[src/rtl/mdu_pkg.sv]
// Shared constants and enumerations for the multiply/divide unit.
// Optional feature macro: MDU_FAST_MUL_EN (single-cycle multiplier).
package mdu_pkg;

  localparam int WORD_WIDTH   = 32;
  localparam int WORD_INDEX_W = 5;
  localparam int MDUOP_WIDTH  = 3;

  // Operation codes presented on mdu_op; 3'd7 is deliberately unused.
  typedef enum logic [MDUOP_WIDTH-1:0] {
    MDU_NOP   = 3'd0,
    MDU_MULT  = 3'd1,
    MDU_MULTU = 3'd2,
    MDU_DIV   = 3'd3,
    MDU_DIVU  = 3'd4,
    MDU_MTHI  = 3'd5,
    MDU_MTLO  = 3'd6
  } mdu_op_e;

  // Sequencer states: idle, 32 datapath iterations, then sign fix-up/write-back.
  typedef enum logic [1:0] {
    MDU_ST_IDLE = 2'd0,
    MDU_ST_CALC = 2'd1,
    MDU_ST_SIGN = 2'd2
  } mdu_state_e;

endpackage

[src/rtl/mdu_iter_core.sv]
// Unsigned iterative datapath: radix-2 shift-add multiply and restoring
// shift-subtract divide over a 2W accumulator. One step per enabled cycle.
// For divide the accumulator ends as {remainder, quotient}; for multiply
// it ends as the full product.
module mdu_iter_core
  import mdu_pkg::*;
#(
  parameter int W     = WORD_WIDTH,
  parameter int CNT_W = WORD_INDEX_W + 1
) (
  input  logic           clk,
  input  logic           rst,
  input  logic           load_i,
  input  logic           step_i,
  input  logic           isDiv_i,
  input  logic [W-1:0]   opA_i,
  input  logic [W-1:0]   opB_i,
  output logic [2*W-1:0] acc_o,
  output logic           lastStep_o
);

  logic [2*W-1:0]   acc_q, acc_d;
  logic [W-1:0]     opB_q;
  logic             isDiv_q;
  logic [CNT_W-1:0] cnt_q, cnt_d;
  logic [W:0]       mulSum;
  logic [W:0]       remShift;
  logic [W:0]       remDiff;

  // Next accumulator: load the first operand, or perform one add/shift or shift/subtract step.
  always_comb begin
    acc_d    = acc_q;
    cnt_d    = cnt_q;
    mulSum   = {1'b0, acc_q[2*W-1:W]} + (acc_q[0] ? {1'b0, opB_q} : '0);
    remShift = acc_q[2*W-1:W-1];
    remDiff  = remShift - {1'b0, opB_q};
    if (load_i) begin
      acc_d = {{W{1'b0}}, opA_i};
      cnt_d = '0;
    end else if (step_i) begin
      cnt_d = cnt_q + 1'b1;
      if (isDiv_q) begin
        if (!remDiff[W]) begin
          acc_d = {remDiff[W-1:0], acc_q[W-2:0], 1'b1};
        end else begin
          acc_d = {remShift[W-1:0], acc_q[W-2:0], 1'b0};
        end
      end else begin
        acc_d = {mulSum, acc_q[W-1:1]};
      end
    end
  end

  // Accumulator, counter and latched second operand/op kind.
  always_ff @(posedge clk) begin
    if (rst) begin
      acc_q   <= '0;
      cnt_q   <= '0;
      opB_q   <= '0;
      isDiv_q <= 1'b0;
    end else begin
      acc_q <= acc_d;
      cnt_q <= cnt_d;
      if (load_i) begin
        opB_q   <= opB_i;
        isDiv_q <= isDiv_i;
      end
    end
  end

  assign acc_o      = acc_q;
  assign lastStep_o = (cnt_q == CNT_W'(W - 1));

endmodule

[src/rtl/mdu.sv]
// Multiply/divide unit owning the HI/LO registers: sequencer, operand sign
// handling, result fix-up, MTHI/MTLO and flush. The iterative datapath lives
// in mdu_iter_core. Define MDU_FAST_MUL_EN to make MULT/MULTU single-cycle.
module mdu
  import mdu_pkg::*;
#(
  parameter int W     = WORD_WIDTH,
  parameter int CNT_W = WORD_INDEX_W + 1
) (
  input  logic                   clk,
  input  logic                   rst,
  input  logic                   start,
  input  logic [MDUOP_WIDTH-1:0] mdu_op,
  input  logic [W-1:0]           rs_val,
  input  logic [W-1:0]           rt_val,
  input  logic                   flush,
  output logic                   busy,
  output logic                   done,
  output logic [W-1:0]           hi,
  output logic [W-1:0]           lo
);

  mdu_state_e     state_q, state_d;
  logic [W-1:0]   hi_q, hi_d, lo_q, lo_d;
  logic           done_q, done_d;
  logic           isDiv_q, negA_q, negB_q, divZero_q;
  logic           coreLoad, coreStep, coreLast;
  logic [2*W-1:0] coreAcc;
  logic           isSignedOp, isDivOp;
  logic [W-1:0]   rsMag, rtMag, quot, rem;
`ifdef MDU_FAST_MUL_EN
  logic [2*W-1:0] fastProd;
`endif

  assign isSignedOp = (mdu_op == MDU_MULT) || (mdu_op == MDU_DIV);
  assign isDivOp    = (mdu_op == MDU_DIV) || (mdu_op == MDU_DIVU);
  assign rsMag      = (isSignedOp && rs_val[W-1]) ? -rs_val : rs_val;
  assign rtMag      = (isSignedOp && rt_val[W-1]) ? -rt_val : rt_val;
  assign quot       = coreAcc[W-1:0];
  assign rem        = coreAcc[2*W-1:W];

`ifdef MDU_FAST_MUL_EN
  // Single-cycle product; signed operands sign-extend to the full 2W width.
  always_comb begin
    if (mdu_op == MDU_MULT) begin
      fastProd = $signed(rs_val) * $signed(rt_val);
    end else begin
      fastProd = {{W{1'b0}}, rs_val} * {{W{1'b0}}, rt_val};
    end
  end
`endif

  mdu_iter_core #(.W(W), .CNT_W(CNT_W)) u_core (
    .clk        (clk),
    .rst        (rst),
    .load_i     (coreLoad),
    .step_i     (coreStep),
    .isDiv_i    (isDivOp),
    .opA_i      (rsMag),
    .opB_i      (rtMag),
    .acc_o      (coreAcc),
    .lastStep_o (coreLast)
  );

  // Sequencer next state, HI/LO next values and done pulse; flush squashes everything.
  always_comb begin
    state_d  = state_q;
    hi_d     = hi_q;
    lo_d     = lo_q;
    done_d   = 1'b0;
    coreLoad = 1'b0;
    coreStep = 1'b0;
    case (state_q)
      MDU_ST_IDLE: begin
        if (start) begin
          case (mdu_op)
            MDU_MULT, MDU_MULTU: begin
`ifdef MDU_FAST_MUL_EN
              {hi_d, lo_d} = fastProd;
              done_d       = 1'b1;
`else
              coreLoad = 1'b1;
              state_d  = MDU_ST_CALC;
`endif
            end
            MDU_DIV, MDU_DIVU: begin
              coreLoad = 1'b1;
              state_d  = MDU_ST_CALC;
            end
            MDU_MTHI: hi_d = rs_val;
            MDU_MTLO: lo_d = rs_val;
            default: ;
          endcase
        end
      end
      MDU_ST_CALC: begin
        coreStep = 1'b1;
        if (coreLast) begin
          state_d = MDU_ST_SIGN;
        end
      end
      MDU_ST_SIGN: begin
        state_d = MDU_ST_IDLE;
        done_d  = 1'b1;
        if (isDiv_q) begin
          lo_d = ((negA_q ^ negB_q) && !divZero_q) ? -quot : quot;
          hi_d = negA_q ? -rem : rem;
        end else begin
          {hi_d, lo_d} = (negA_q ^ negB_q) ? -coreAcc : coreAcc;
        end
      end
      default: state_d = MDU_ST_IDLE;
    endcase
    if (flush) begin
      state_d  = MDU_ST_IDLE;
      hi_d     = hi_q;
      lo_d     = lo_q;
      done_d   = 1'b0;
      coreLoad = 1'b0;
      coreStep = 1'b0;
    end
  end

  // Architectural state plus operand signs captured when an iterative op is accepted.
  always_ff @(posedge clk) begin
    if (rst) begin
      state_q   <= MDU_ST_IDLE;
      hi_q      <= '0;
      lo_q      <= '0;
      done_q    <= 1'b0;
      isDiv_q   <= 1'b0;
      negA_q    <= 1'b0;
      negB_q    <= 1'b0;
      divZero_q <= 1'b0;
    end else begin
      state_q <= state_d;
      hi_q    <= hi_d;
      lo_q    <= lo_d;
      done_q  <= done_d;
      if (coreLoad) begin
        isDiv_q   <= isDivOp;
        negA_q    <= isSignedOp && rs_val[W-1];
        negB_q    <= isSignedOp && rt_val[W-1];
        divZero_q <= (rt_val == '0);
      end
    end
  end

  assign busy = (state_q != MDU_ST_IDLE);
  assign done = done_q;
  assign hi   = hi_q;
  assign lo   = lo_q;

endmodule

[config.mk]
export PLATFORM = ihp-sg13g2
export DESIGN_NAME = mdu
export DESIGN_NICKNAME = d
export VERILOG_FILES = /design/src/rtl/mdu_pkg.sv /design/src/rtl/mdu_iter_core.sv /design/src/rtl/mdu.sv
export SDC_FILE = /design/constraint.sdc
export NUM_CORES = 1
export LEC_CHECK = 0
export BUFFER_PORTS_ARGS = -buffer_cell sg13g2_buf_1
export CAP_MARGIN = 40
export CORE_ASPECT_RATIO = 0.8
export CORE_MARGIN = 20
export CORE_UTILIZATION = 25
export CTS_CLUSTER_DIAMETER = 150
export DETAILED_ROUTE_END_ITERATION = 12
export SETUP_SLACK_MARGIN = 0.02
export SLEW_MARGIN = 5
export SYNTH_ARGS = -nofsm -noshare
export SYNTH_HDL_FRONTEND = slang
export SYNTH_HIERARCHICAL = 1
export SYNTH_SLANG_ARGS = --single-unit
[constraint.sdc]
create_clock -name clk -period 6.05 [get_ports clk]
set_clock_uncertainty 0.05 [all_clocks]
set_input_delay 1.21 -clock clk [delete_from_list [all_inputs] [get_ports clk]]
set_output_delay 1.21 -clock clk [all_outputs]
set_load 0.01 [all_outputs]
==> reports/results.tsv <==
metric	value	unit
critical_path.max_fanout	8	
setup_viol_count_final	0	
cp-startpoint	u_core/acc_o[0]$_SDFFE_PP0P_	
cap_viol_max_count	0	
flow.area_growth_from_synthesis	14.5	%
max-vdd-ir-drop	0.00512	V
diodes	0	
clock_sinks	174	
busiest_layer	Metal2	
clk_pin_slew_worst_paths	0.02	ns
use_metal2	17.8	%
failed_checks	fanout limit	
switching_share	21.9	%
starting_density	25.5	%
place_hpwl	65200	um
num-nets-final	2715	
fmaxAchievable	298	MHz
pwr_density_cell	115	nW/um^2
synth_warnings	4	
detail_route.iter0.violations	1280	
holdBufCountCts	0	
master_cell_of_the_clock_root_buffer	sg13g2_buf_16	
drt-pass1-iter-count	7	
stdcell_area	33200	sq um
fin_crit	3.36	ns
count_of_pins_on_the_block_boundary	137	
grt_max_degree	17	
ff2ff_setup_slack	2.69	ns
routed_via_density	6.48	
global_route.overflow_total	0	
leakagePower	5.12	uW
grtUsagemetal4	0.253	%
grt_use_metal3	10.5	%
total_number_of_vias	17214	
post_cts_setup_inserts	0	
finalCritPeriodShare	55.5	%
crit_path_start_kind	flip-flop	
overall_die_area	145000	sq um
mappedNetlistArea	29000	sq um
die-width	421	um
num_tap_cells	0	
floorplan.rows	79	
ys_seq_area_share	29.4	%
vertical_extent_of_the_die	345	um
place.port_buffers	136	
synthesis.area_per_instance	12.7	sq um
beginning_of_the_worst_register_to_register_path	u_core/acc_o[0]$_SDFFE_PP0P_	
synth.distinct_cells	39	
finalSetupTns	0	ns
type_of_the_worst_setup_path	flip-flop to flip-flop	
critical-path-slowest-cell	sg13g2_dfrbpq_1	
fillers	7854	
maxSlewViolCount	0	
clock_power_share	43.4	%
hp-start	hi[18]$_SDFFE_PP0P_	
critPathMaxStageDelay	0.33	ns
postRouteWirelength	79200	um
ys_ff_latch	174	
worst-endpoint-arrival	3.45	ns
pwr-share-comb	13.8	%
p_seq_share	42.8	%
min_path_type	flip-flop to flip-flop	
crit_path_capture_type	flip-flop	
grt_pass1_wl	118000	um
slew_headroom	77.9	%
status	finished, violations left	
cell_internal_pwr	2980	uW
timing.critical_path.to	u_core/acc_o[62]$_SDFFE_PP0P_	
h-tree-depth	5	
post_cts_resized	0	
design.core.area	114000	sq um
placed_area	30900	sq um
clock_buffer_count_from_cts	49	
required	6.14	ns
worst_margin_slew	0.554	ns
crit_path_cell_trace	buf_1 -> buf_1 -> buf_1 -> nand2_1 -> xnor2_1 -> nor4_1 -> nand3_1 -> a21oi_1 -> nand3_1 -> nand3_1 -> a21o_1 -> a22oi_1 -> o21ai_1 -> a21o_1 -> nand2b_1 -> a221oi_1 -> a221oi_1	
tritoncts	built	
total_switching_power	834	uW
max-clock-path-buffers	3	
wl_per_cell	29.8	um
drt_drc_violations_left	0	
grt_setup_unrepaired	no	
hold_viol_final	0	
grt_use_total	6.93	%
number_of_max_fanout_violations_in_the_final_report	1	
drive_above_1_share	2.71	%
antenna_found_initial	2	
cells_after_synth	2276	
ff2ff_path_depth	17	
regToRegEndpoint	u_core/acc_o[62]$_SDFFE_PP0P_	
clock_latency_at_the_later_pin_of_the_worst_skew_pair	0.31	ns
final_cell_mix	sg13g2_buf_1 (349), sg13g2_nor2_1 (287), sg13g2_a21oi_1 (241), sg13g2_nand2_1 (235), sg13g2_o21ai_1 (202)	
first_global_vias	16461	
place_congestion	0.471	
postRouteAntennaNets	0	
layout.cells.most_common	sg13g2_buf_1	
cell type report:
class                   count  area, sq um  share of cell area, %
flip-flops and latches    174         8520                   25.7
inverters                  68          374                   1.13
tie cells                 174         1260                   3.80
multi-input cells        1828        18200                   54.9
clock inverters            14         76.2                  0.229
clock buffers              49         2220                   6.69
repair buffers            349         2530                   7.63
stage by stage:
stage                     hold slack, ns  util, %  total power, uW  setup slack, ns  cells
after CTS                          0.233     29.3             3820             2.65   2656
after global placement             0.224     27.2             2150             2.52   2593
after global routing               0.255     29.3             3930             2.38   2656
final                              0.227     29.3             3810             2.69   2656
after detailed placement           0.227     27.2             2160             2.43   2593
after floorplan                    0.232        -             2030             3.32   2448
state kept, by name (all words and copies together) (netlist names):
signal and flops:
u_core/acc_o 64, hi 32, lo 32, u_core/opB_q 32
u_core/cnt_q 6, state_q 2, divZero_q 1, done 1
isDiv_q 1, negA_q 1, negB_q 1, u_core/isDiv_q 1
cell usage after synthesis:
cell type	number	share of area (%)
sg13g2_buf_1	152	3.8
sg13g2_or3_2	1	0.050
sg13g2_a21oi_1	241	7.5
sg13g2_nor2b_1	47	1.5
sg13g2_a221oi_1	64	3.2
sg13g2_nor4_2	6	0.45
sg13g2_or3_1	4	0.18
sg13g2_xnor2_1	150	7.5
sg13g2_o21ai_1	202	6.3
sg13g2_and3_1	16	0.70
sg13g2_and4_1	3	0.15
sg13g2_nor4_1	26	0.98
sg13g2_tiehi	2	0.050
sg13g2_nor2_2	4	0.15
sg13g2_nor2_1	287	7.2
sg13g2_nand2_1	235	5.9
sg13g2_nor3_1	89	2.8
sg13g2_nand2_2	2	0.075
sg13g2_and2_1	34	1.1
sg13g2_inv_1	66	1.2
sg13g2_buf_8	7	0.57
sg13g2_nand2b_1	89	2.8
sg13g2_mux2_1	35	2.2
sg13g2_buf_16	2	0.31
sg13g2_dfrbpq_1	174	29
sg13g2_xor2_1	94	4.7
sg13g2_buf_4	22	1.1
sg13g2_nor3_2	1	0.056
sg13g2_buf_2	21	0.66
sg13g2_or4_1	7	0.35
sg13g2_nor2b_2	2	0.088
sg13g2_inv_2	2	0.050
sg13g2_or2_1	27	0.84
sg13g2_nand3_1	51	1.6
sg13g2_a21o_1	36	1.6
sg13g2_nand3b_1	11	0.48
sg13g2_a21oi_2	5	0.25
sg13g2_a22oi_1	38	1.4
sg13g2_nand4_1	21	0.79
worst min path at each step:
stage	end	slack, ns	cells after the start
after floorplan	divZero_q$_SDFFE_PP0P_	0.23	2
after global placement	hi[18]$_SDFFE_PP0P_	0.22	2
after detailed placement	hi[18]$_SDFFE_PP0P_	0.23	2
after CTS	hi[18]$_SDFFE_PP0P_	0.23	2
after global routing	hi[18]$_SDFFE_PP0P_	0.25	2
final	hi[18]$_SDFFE_PP0P_	0.23	2
critical path: cells and delay by family, from the launching register on:
kind / cells / cell delay (ns)
xor gates and xnor gates: 1 / 0.19
buffers and inverters: 3 / 0.60
and+or+nand+nor: 6 / 0.96
AOI/OAI and AO/OA: 7 / 1.04
DFF: 1 / 0.33
metal layers:
layer / part of all wire [%] / vias to the layer above / wire (um)
Metal4: 7.3 / 14 / 5780
Metal1: - / 8460 / -
Metal2: 51 / 8027 / 40600
Metal5: 0.13 / - / 105
Metal3: 41 / 713 / 32700
logic make-up after synthesis:
family / Yosys count / synth area share, %
flops: 174 / 29.4
compound gates: 586 / 20.3
other cells: 2 / 0.0501
simple gates: 963 / 28.1
xor+xnor: 244 / 12.2
buf+inv: 272 / 7.73
mux: 35 / 2.19
power groups by stage:
stage	sequential, uW	combinational [uW]	clock [uW]
CTS	1630	518	1670
finish	1630	525	1660
floorplan	1630	400	0
global route	1640	579	1720
detailed placement	1640	515	0
global placement	1640	509	0
Power figures use the tool's default switching activity.
